## config.mk

```make
export PLATFORM = ihp-sg13g2
export DESIGN_NAME = dds_sweep_ctrl_flat
export DESIGN_NICKNAME = d
export VERILOG_FILES = /design/src/rtl/dds_sweep_ctrl_pkg.sv /design/src/rtl/dds_sweep_ctrl_if.sv /design/src/rtl/dds_sweep_ctrl_dwell_timer.sv /design/src/rtl/dds_sweep_ctrl.sv /design/src/flat_wrapper.sv
export SDC_FILE = /design/constraint.sdc
export NUM_CORES = 1
export LEC_CHECK = 0
export ABC_CLOCK_PERIOD_IN_PS = 5200
export BUFFER_PORTS_ARGS = -buffer_cell sg13g2_buf_2
export CORE_ASPECT_RATIO = 0.7
export CORE_MARGIN = 22
export CORE_UTILIZATION = 55
export DETAILED_ROUTE_END_ITERATION = 12
export PLACE_DENSITY_LB_ADDON = 0.15
export SLEW_MARGIN = 10
export SYNTH_ARGS = -nofsm -noshare
export SYNTH_HDL_FRONTEND = slang
export SYNTH_SLANG_ARGS = --single-unit
```

## constraint.sdc

```tcl
create_clock -name clk -period 5.2 [get_ports clk]
set_input_delay 1.56 -clock clk [delete_from_list [all_inputs] [get_ports clk]]
set_output_delay 1.56 -clock clk [all_outputs]
set_load 0.01 [all_outputs]
```

## src/rtl/dds_sweep_ctrl_pkg.sv

```systemverilog
// Shared constants and enumerations for the DDS frequency-sweep controller.
package dds_pkg;

  // Tuning-word width; matches the DDS freq_control input.
  localparam int FREQ_W  = 16;
  // Dwell counter width; about 134 ms at 125 MHz.
  localparam int DWELL_W = 24;

  // Encoding 3 is reserved and behaves as MODE_SINGLE.
  typedef enum logic [1:0] {
    MODE_SINGLE   = 2'd0,
    MODE_REPEAT   = 2'd1,
    MODE_PINGPONG = 2'd2
  } sweep_mode_t;

  typedef enum logic [1:0] {
    ST_IDLE = 2'd0,
    ST_UP   = 2'd1,
    ST_DOWN = 2'd2
  } sweep_state_t;

endpackage

```

## src/rtl/dds_sweep_ctrl_if.sv

```systemverilog
// Configuration handshake bundle for the sweep controller.
// The master offers a complete sweep description; the slave accepts it on valid & ready.
interface dds_sweep_ctrl_if #(
  parameter int FREQ_W  = dds_pkg::FREQ_W,
  parameter int DWELL_W = dds_pkg::DWELL_W
);

  logic               cfg_valid;
  logic               cfg_ready;
  logic [FREQ_W-1:0]  cfg_start_freq;
  logic [FREQ_W-1:0]  cfg_stop_freq;
  logic [FREQ_W-1:0]  cfg_step;
  logic [DWELL_W-1:0] cfg_dwell;
  logic [1:0]         cfg_mode;

  modport master (
    output cfg_valid,
    output cfg_start_freq,
    output cfg_stop_freq,
    output cfg_step,
    output cfg_dwell,
    output cfg_mode,
    input  cfg_ready
  );

  modport slave (
    input  cfg_valid,
    input  cfg_start_freq,
    input  cfg_stop_freq,
    input  cfg_step,
    input  cfg_dwell,
    input  cfg_mode,
    output cfg_ready
  );

endinterface

```

## src/rtl/dds_sweep_ctrl_dwell_timer.sv

```systemverilog
// Generic dwell down-counter. Load the hold length minus one; expire is high on the
// last cycle of the hold (terminal count zero) while the timer is enabled.
module dwell_timer #(
  parameter int W = 24
) (
  input  logic         clk,
  input  logic         rst_n,
  input  logic         load,
  input  logic         en,
  input  logic [W-1:0] load_val,
  output logic         expire
);

  logic [W-1:0] cnt_q;

  // Reload on every new point, otherwise count down and park at zero.
  always_ff @(posedge clk) begin
    if (!rst_n) begin
      cnt_q <= '0;
    end else if (load) begin
      cnt_q <= load_val;
    end else if (en && (cnt_q != '0)) begin
      cnt_q <= cnt_q - W'(1);
    end
  end

  assign expire = en && (cnt_q == '0);

endmodule

```

## src/rtl/dds_sweep_ctrl.sv

```systemverilog
// Frequency-sweep scheduler for the sine DDS tuning word.
//
//   state | meaning
//   ------+-----------------------------------------------------------
//   IDLE  | not sweeping; accepts config, waits for start
//   UP    | stepping the tuning word upward (also used for repeat and
//         | single-point sweeps)
//   DOWN  | ping-pong return leg, stepping downward toward start
//
// A sweep runs from a private copy of the configuration taken at launch, so a
// config accepted in the same cycle as start only affects the next sweep.
module dds_sweep_ctrl #(
  parameter int FREQ_W  = dds_pkg::FREQ_W,
  parameter int DWELL_W = dds_pkg::DWELL_W
) (
  input  logic                clk,
  input  logic                rst_n,
  dds_sweep_ctrl_if.slave     cfg,
  input  logic                start,
  input  logic                abort,
  output logic [FREQ_W-1:0]   freq_control,
  output logic                freq_valid,
  output logic                busy,
  output logic                done,
  output logic                sweep_dir
);

  import dds_pkg::*;

  localparam logic [1:0] IDLE = ST_IDLE;
  localparam logic [1:0] UP   = ST_UP;
  localparam logic [1:0] DOWN = ST_DOWN;

  logic [1:0]         state_q;

  logic [FREQ_W-1:0]  cfg_start_q;
  logic [FREQ_W-1:0]  cfg_stop_q;
  logic [FREQ_W-1:0]  cfg_step_q;
  logic [DWELL_W-1:0] cfg_dwell_q;
  logic [1:0]         cfg_mode_q;
  logic               cfg_loaded_q;

  logic [FREQ_W-1:0]  run_start_q;
  logic [FREQ_W-1:0]  run_stop_q;
  logic [FREQ_W-1:0]  run_step_q;
  logic [DWELL_W-1:0] run_dwell_m1_q;
  logic [1:0]         run_mode_q;

  logic               cfg_fire;
  logic               launch;
  logic [FREQ_W-1:0]  launch_step;
  logic [DWELL_W-1:0] launch_dwell_m1;

  logic [FREQ_W:0]    up_sum;
  logic [FREQ_W:0]    dn_floor;
  logic [FREQ_W-1:0]  up_pt;
  logic [FREQ_W-1:0]  dn_pt;
  logic               degenerate;
  logic               at_stop;
  logic               mode_rep;
  logic               mode_pp;

  logic [1:0]         nxt_state;
  logic [FREQ_W-1:0]  nxt_freq;
  logic               nxt_dir;
  logic               emit;
  logic               finish;

  logic               tmr_load;
  logic [DWELL_W-1:0] tmr_load_val;
  logic               tmr_expire;

  assign cfg.cfg_ready = (state_q == IDLE);
  assign busy          = (state_q != IDLE);
  assign cfg_fire      = cfg.cfg_valid && cfg.cfg_ready;
  assign launch        = (state_q == IDLE) && start && cfg_loaded_q && !abort;

  // Zero step and zero dwell are promoted to one so a sweep always makes progress.
  assign launch_step     = (cfg_step_q == '0) ? FREQ_W'(1) : cfg_step_q;
  assign launch_dwell_m1 = (cfg_dwell_q == '0) ? '0 : cfg_dwell_q - DWELL_W'(1);

  // Step arithmetic is one bit wider so an upward carry clamps to stop instead of wrapping.
  assign up_sum     = {1'b0, freq_control} + {1'b0, run_step_q};
  assign up_pt      = (up_sum >= {1'b0, run_stop_q}) ? run_stop_q : up_sum[FREQ_W-1:0];
  assign dn_floor   = {1'b0, run_start_q} + {1'b0, run_step_q};
  assign dn_pt      = ({1'b0, freq_control} < dn_floor) ? run_start_q : freq_control - run_step_q;
  assign degenerate = (run_start_q >= run_stop_q);
  assign at_stop    = degenerate || (freq_control == run_stop_q);
  assign mode_rep   = (run_mode_q == MODE_REPEAT);
  assign mode_pp    = (run_mode_q == MODE_PINGPONG);

  // Next-point selection: advance only when the current point's dwell expires.
  always_comb begin
    nxt_state = state_q;
    nxt_freq  = freq_control;
    nxt_dir   = sweep_dir;
    emit      = 1'b0;
    finish    = 1'b0;
    case (state_q)
      UP: begin
        if (tmr_expire) begin
          if (!at_stop) begin
            nxt_freq = up_pt;
            emit     = 1'b1;
          end else if (mode_pp && !degenerate) begin
            nxt_state = DOWN;
            nxt_dir   = 1'b1;
            nxt_freq  = dn_pt;
            emit      = 1'b1;
          end else if (mode_pp || mode_rep) begin
            nxt_freq = run_start_q;
            emit     = 1'b1;
          end else begin
            nxt_state = IDLE;
            finish    = 1'b1;
          end
        end
      end
      DOWN: begin
        if (tmr_expire) begin
          if (freq_control == run_start_q) begin
            nxt_state = UP;
            nxt_dir   = 1'b0;
            nxt_freq  = up_pt;
          end else begin
            nxt_freq = dn_pt;
          end
          emit = 1'b1;
        end
      end
      default: begin
        if (launch) begin
          nxt_state = UP;
          nxt_dir   = 1'b0;
          nxt_freq  = cfg_start_q;
          emit      = 1'b1;
        end
      end
    endcase
  end

  assign tmr_load     = emit && !abort;
  assign tmr_load_val = launch ? launch_dwell_m1 : run_dwell_m1_q;

  dwell_timer #(.W(DWELL_W)) u_dwell_timer (
    .clk      (clk),
    .rst_n    (rst_n),
    .load     (tmr_load),
    .en       (busy),
    .load_val (tmr_load_val),
    .expire   (tmr_expire)
  );

  // Sweep state and DDS-facing outputs; abort overrides everything except reset.
  always_ff @(posedge clk) begin
    if (!rst_n) begin
      state_q      <= IDLE;
      freq_control <= '0;
      freq_valid   <= 1'b0;
      done         <= 1'b0;
      sweep_dir    <= 1'b0;
    end else if (abort) begin
      state_q      <= IDLE;
      freq_control <= '0;
      freq_valid   <= 1'b0;
      done         <= 1'b0;
      sweep_dir    <= 1'b0;
    end else begin
      state_q      <= nxt_state;
      freq_control <= nxt_freq;
      freq_valid   <= emit;
      done         <= finish;
      sweep_dir    <= nxt_dir;
    end
  end

  // Latched configuration, written only through the IDLE handshake.
  always_ff @(posedge clk) begin
    if (!rst_n) begin
      cfg_start_q  <= '0;
      cfg_stop_q   <= '0;
      cfg_step_q   <= '0;
      cfg_dwell_q  <= '0;
      cfg_mode_q   <= '0;
      cfg_loaded_q <= 1'b0;
    end else if (cfg_fire) begin
      cfg_start_q  <= cfg.cfg_start_freq;
      cfg_stop_q   <= cfg.cfg_stop_freq;
      cfg_step_q   <= cfg.cfg_step;
      cfg_dwell_q  <= cfg.cfg_dwell;
      cfg_mode_q   <= cfg.cfg_mode;
      cfg_loaded_q <= 1'b1;
    end
  end

  // Working copy of the configuration, frozen for the duration of a sweep.
  always_ff @(posedge clk) begin
    if (!rst_n) begin
      run_start_q    <= '0;
      run_stop_q     <= '0;
      run_step_q     <= '0;
      run_dwell_m1_q <= '0;
      run_mode_q     <= '0;
    end else if (launch) begin
      run_start_q    <= cfg_start_q;
      run_stop_q     <= cfg_stop_q;
      run_step_q     <= launch_step;
      run_dwell_m1_q <= launch_dwell_m1;
      run_mode_q     <= cfg_mode_q;
    end
  end

endmodule

```

## src/flat_wrapper.sv

```systemverilog
// flat-port wrapper written by rule: the top's interface ports become plain ports
module dds_sweep_ctrl_flat import dds_pkg::*;
#(
  parameter int FREQ_W  = dds_pkg::FREQ_W,
  parameter int DWELL_W = dds_pkg::DWELL_W
)
  (clk, rst_n, start, abort, freq_control, freq_valid, busy, done, sweep_dir, cfg_cfg_valid, cfg_cfg_start_freq, cfg_cfg_stop_freq, cfg_cfg_step, cfg_cfg_dwell, cfg_cfg_mode, cfg_cfg_ready);
  dds_sweep_ctrl_if #(.FREQ_W(FREQ_W), .DWELL_W(DWELL_W)) cfg_i ();
  input  logic clk;
  input  logic rst_n;
  input  logic start;
  input  logic abort;
  output logic [FREQ_W-1:0] freq_control;
  output logic freq_valid;
  output logic busy;
  output logic done;
  output logic sweep_dir;
  input wire logic [$bits(cfg_i.cfg_valid)-1:0] cfg_cfg_valid;
  input wire logic [$bits(cfg_i.cfg_start_freq)-1:0] cfg_cfg_start_freq;
  input wire logic [$bits(cfg_i.cfg_stop_freq)-1:0] cfg_cfg_stop_freq;
  input wire logic [$bits(cfg_i.cfg_step)-1:0] cfg_cfg_step;
  input wire logic [$bits(cfg_i.cfg_dwell)-1:0] cfg_cfg_dwell;
  input wire logic [$bits(cfg_i.cfg_mode)-1:0] cfg_cfg_mode;
  output wire logic [$bits(cfg_i.cfg_ready)-1:0] cfg_cfg_ready;
  assign cfg_i.cfg_valid = cfg_cfg_valid;
  assign cfg_i.cfg_start_freq = cfg_cfg_start_freq;
  assign cfg_i.cfg_stop_freq = cfg_cfg_stop_freq;
  assign cfg_i.cfg_step = cfg_cfg_step;
  assign cfg_i.cfg_dwell = cfg_cfg_dwell;
  assign cfg_i.cfg_mode = cfg_cfg_mode;
  assign cfg_cfg_ready = cfg_i.cfg_ready;
  dds_sweep_ctrl #(.FREQ_W(FREQ_W), .DWELL_W(DWELL_W)) u_core (.clk(clk), .rst_n(rst_n), .cfg(cfg_i), .start(start), .abort(abort), .freq_control(freq_control), .freq_valid(freq_valid), .busy(busy), .done(done), .sweep_dir(sweep_dir));
endmodule
```

==> results.txt <==
Post-DR vias/cell - 6.25
Crit path capture type - flip-flop
Post-route ant nets - 0
CTS Hold Bufs - 0
Unique masters post-synth - 39
Pre-CTS setup slack - 1.59 ns
Max FO, Critical Path - 8
Worst Path Buf+Inv - 2
Critical path's most frequent cell - o21ai_1
Critical-path top delay cell - o21ai_1
Critical Path Start Type - flip-flop
GRT Overall Usage - 0.116
Worst Hold Class - flip-flop to flip-flop
Worst slew pin tran - 0.704 ns
Site Rows - 47
Final Worst Setup Slack - 1.47 ns
First-pass GRT wire length - 90800 um
Ys flop type - dfrbpq_1
DIE AREA - 0.0680 mm2
Gate Count Post-Synth - 1768
Seq cells post-synth - 194
CTS clk-pin slew, worst paths - 0.03 ns
Chip Width - 302 um
Cell Area, Synth - 0.0257 mm2
RSZ-0062 raised after global routing - false
Drt wl/cell - 29.9 um
DIE HEIGHT - 225 um
Ys Warns - 1
Sequential area share after synthesis - 0.370
Clock buffer depth - 3
Rel. slew slack - 0.719
Syn Area/Cell - 14.5 um2
Outcome - complete, but fails checks
Largest net degree at the start of global routing - 17
Fin crit share - 0.718
Num CTS Buffers - 49
CP required - 5.46 ns
Final Slew Violations - 0
Area growth, synth to finish - 11.2%
CTS root buf - buf_8
Slowest stage delay, CP - 0.44 ns
Total power - 3.82 mW
Core area - 0.0458 mm2
Setup bufs post-CTS - 0
CTS tree - built
Initial DRT Pass Iterations - 5
Routed Metal4 length - 2210 um
Fin. Hold Viols - 0
Post-DP HPWL - 49600 um
Routed Metal2 length - 25900 um
Share of layout cells above drive strength 1 - 0.0804
# placed instances - 1977
Layout Cells excl Fill - 2028
Max Cap Viol - 0
IR drop worst, VDD - 2.38 mV
Worst hold slack - 0.299 ns
Vias in the first global route - 12800
Failing checks - fanout limit
Setup-failing EPs final - 0
Critical path class - flip-flop to flip-flop
Kind of cell adding the most delay to the critical path - compound AO/OA/AOI/OAI gates
Final WL - 60700 um
GP Congestion - 0.530
Overflow after GRT - 0
LEAKAGE - 1220 nW
Post-CTS resize count - 0
Skew final - 0.0213 ns
Crit path DAT - 3.99 ns
P per Cell Area - 134 mW/mm2
Via count - 12700
Residual DRC - 0
H-tree depth - 5
Period minus WS final - 3.73 ns
Antenna cells - 0
Post-route setup TNS - 0 ns
PortBufs - 99
1st-iter DRT viols - 736
I/O pins - 100
Initial antenna violation count - 0
# clock sinks - 194
Worst-path cell chain - buf_1 > a22oi_1 > o21ai_1 > a221oi_1 > or4_1 > a21o_2 > a221oi_1 > xnor2_1 > a22oi_1 > nand3_1 > a221oi_1 > o21ai_1 > o21ai_1 > buf_1 > mux2_1 > nand3_1 > o21ai_1
# Taps - 0
Max Fclk - 268 MHz
Max-fanout violation count - 1
# nets final - 2107
Latest clock arrival within the worst-skew pair - 0.39 ns
Metal3 routed WL - 32300 um
Starting density of the core - 0.561
## area by class of cell
class | instances | area, um2
Clock buffer | 49 | 1500
Clock inverter | 2 | 10.9
Fill cell | 2442 | 17200
Inverter | 50 | 272
Multi-Input combinational cell | 1312 | 14000
Sequential cell | 194 | 9500
Tie cell | 194 | 1410
Timing Repair Buffer | 227 | 1830
## cell usage after synthesis, types with 24 or more instances
cell type / number / share of area
xor2_1: 59 / 0.033
buf_1: 151 / 0.043
a221oi_1: 57 / 0.032
dfrbpq_1: 194 / 0.37
xnor2_1: 75 / 0.042
nand2b_1: 46 / 0.016
nand4_1: 27 / 0.011
nor2b_1: 47 / 0.017
nor3_1: 39 / 0.014
nor2_1: 99 / 0.028
or2_1: 24 / 0.0085
nand2_1: 135 / 0.038
buf_2: 34 / 0.012
a21oi_1: 95 / 0.034
inv_1: 50 / 0.011
o21ai_1: 144 / 0.051
mux2_1: 114 / 0.081
and2_1: 175 / 0.062
a22oi_1: 39 / 0.016
nand3_1: 42 / 0.015
## flip-flops by register name (all words and copies together), names as in the netlist
signal                      flops
u_core.freq_valid               1
u_core.cfg_step_q              16
u_core.cfg_stop_q              16
u_core.run_stop_q              16
u_core.state_q                  2
u_core.done                     1
u_core.run_mode_q               2
u_core.cfg_loaded_q             1
u_core.cfg_start_q             16
u_core.u_dwell_timer.cnt_q     24
u_core.run_start_q             16
u_core.freq_control            16
u_core.sweep_dir                1
u_core.cfg_dwell_q             24
u_core.run_step_q              16
u_core.cfg_mode_q               2
u_core.run_dwell_m1_q          24
## tightest hold or removal path, cell delays in order, from the launching register on
cell and delay [ns]:
dfrbpq_1 0.18, a21oi_1 0.05, nor2b_1 0.03
## cells in the final DEF, fill, tap and decap left out, drive strengths merged
cell	synthesis	layout
nand4	27	27
xnor2	75	75
mux2	115	115
a221oi	57	57
nand2	135	135
xor2	59	59
or2	24	24
nand3b	9	9
and3	11	11
a21o	24	24
nand2b	48	48
inv	50	52
and2	176	176
nand3	42	42
and4	5	5
nor3	42	42
or3	6	6
or4	7	7
a22oi	39	39
nor2b	47	47
tiehi	1	194
nor2	103	103
nor4	20	20
buf	211	276
a21oi	97	97
dfrbpq	194	194
o21ai	144	144
## per-stage QoR
step                cell area, um2   util
floorplan                    27100      -
CTS                          28600  0.624
detailed placement           27000  0.591
global placement             27000  0.591
global route                 28600  0.624
finish                       28600  0.624
## cell families (layout without fill, tap and decap cells)
logic type             count (synthesis)  count (layout)  synth area share
buffers and inverters                261             328            0.0836
multiplexers                         115             115            0.0813
AO/OA/AOI/OAI                        361             361             0.146
XOR/XNOR                             134             134            0.0757
other                                  1             194          0.000283
AND/OR/NAND/NOR                      702             702             0.243
flip-flops                           194             194             0.370
## path summary, 6_finish.rpt
path | endpoint | depth (start not counted) | from | slack, ns
worst max-delay path | u_core.freq_control[7]$_SDFFE_PP0P_ | 17 | u_core.run_step_q[0]$_SDFFE_PN0P_ | 1.47
worst min-delay path | u_core.cfg_loaded_q$_SDFFE_PN0P_ | 2 | u_core.cfg_loaded_q$_SDFFE_PN0P_ | 0.30
worst max register to register | u_core.freq_control[7]$_SDFFE_PP0P_ | 17 | u_core.run_step_q[0]$_SDFFE_PN0P_ | 1.47
worst min register to register | u_core.cfg_loaded_q$_SDFFE_PN0P_ | 2 | u_core.cfg_loaded_q$_SDFFE_PN0P_ | 0.30
## report_power, final
part | internal [mW] | switching [mW]
sequential | 2.08 | 0.0322
combinational | 0.140 | 0.178
clock | 0.915 | 0.472
## metal layers
layer	GRT usage	part of all wire	vias to the layer above
Metal5	0.000458	0.0033	-
Metal4	0.000126	0.036	18
Metal3	0.227	0.53	426
Metal2	0.236	0.43	5737
Metal1	-	-	6487
No activity file was read; power rests on OpenSTA's default activity.
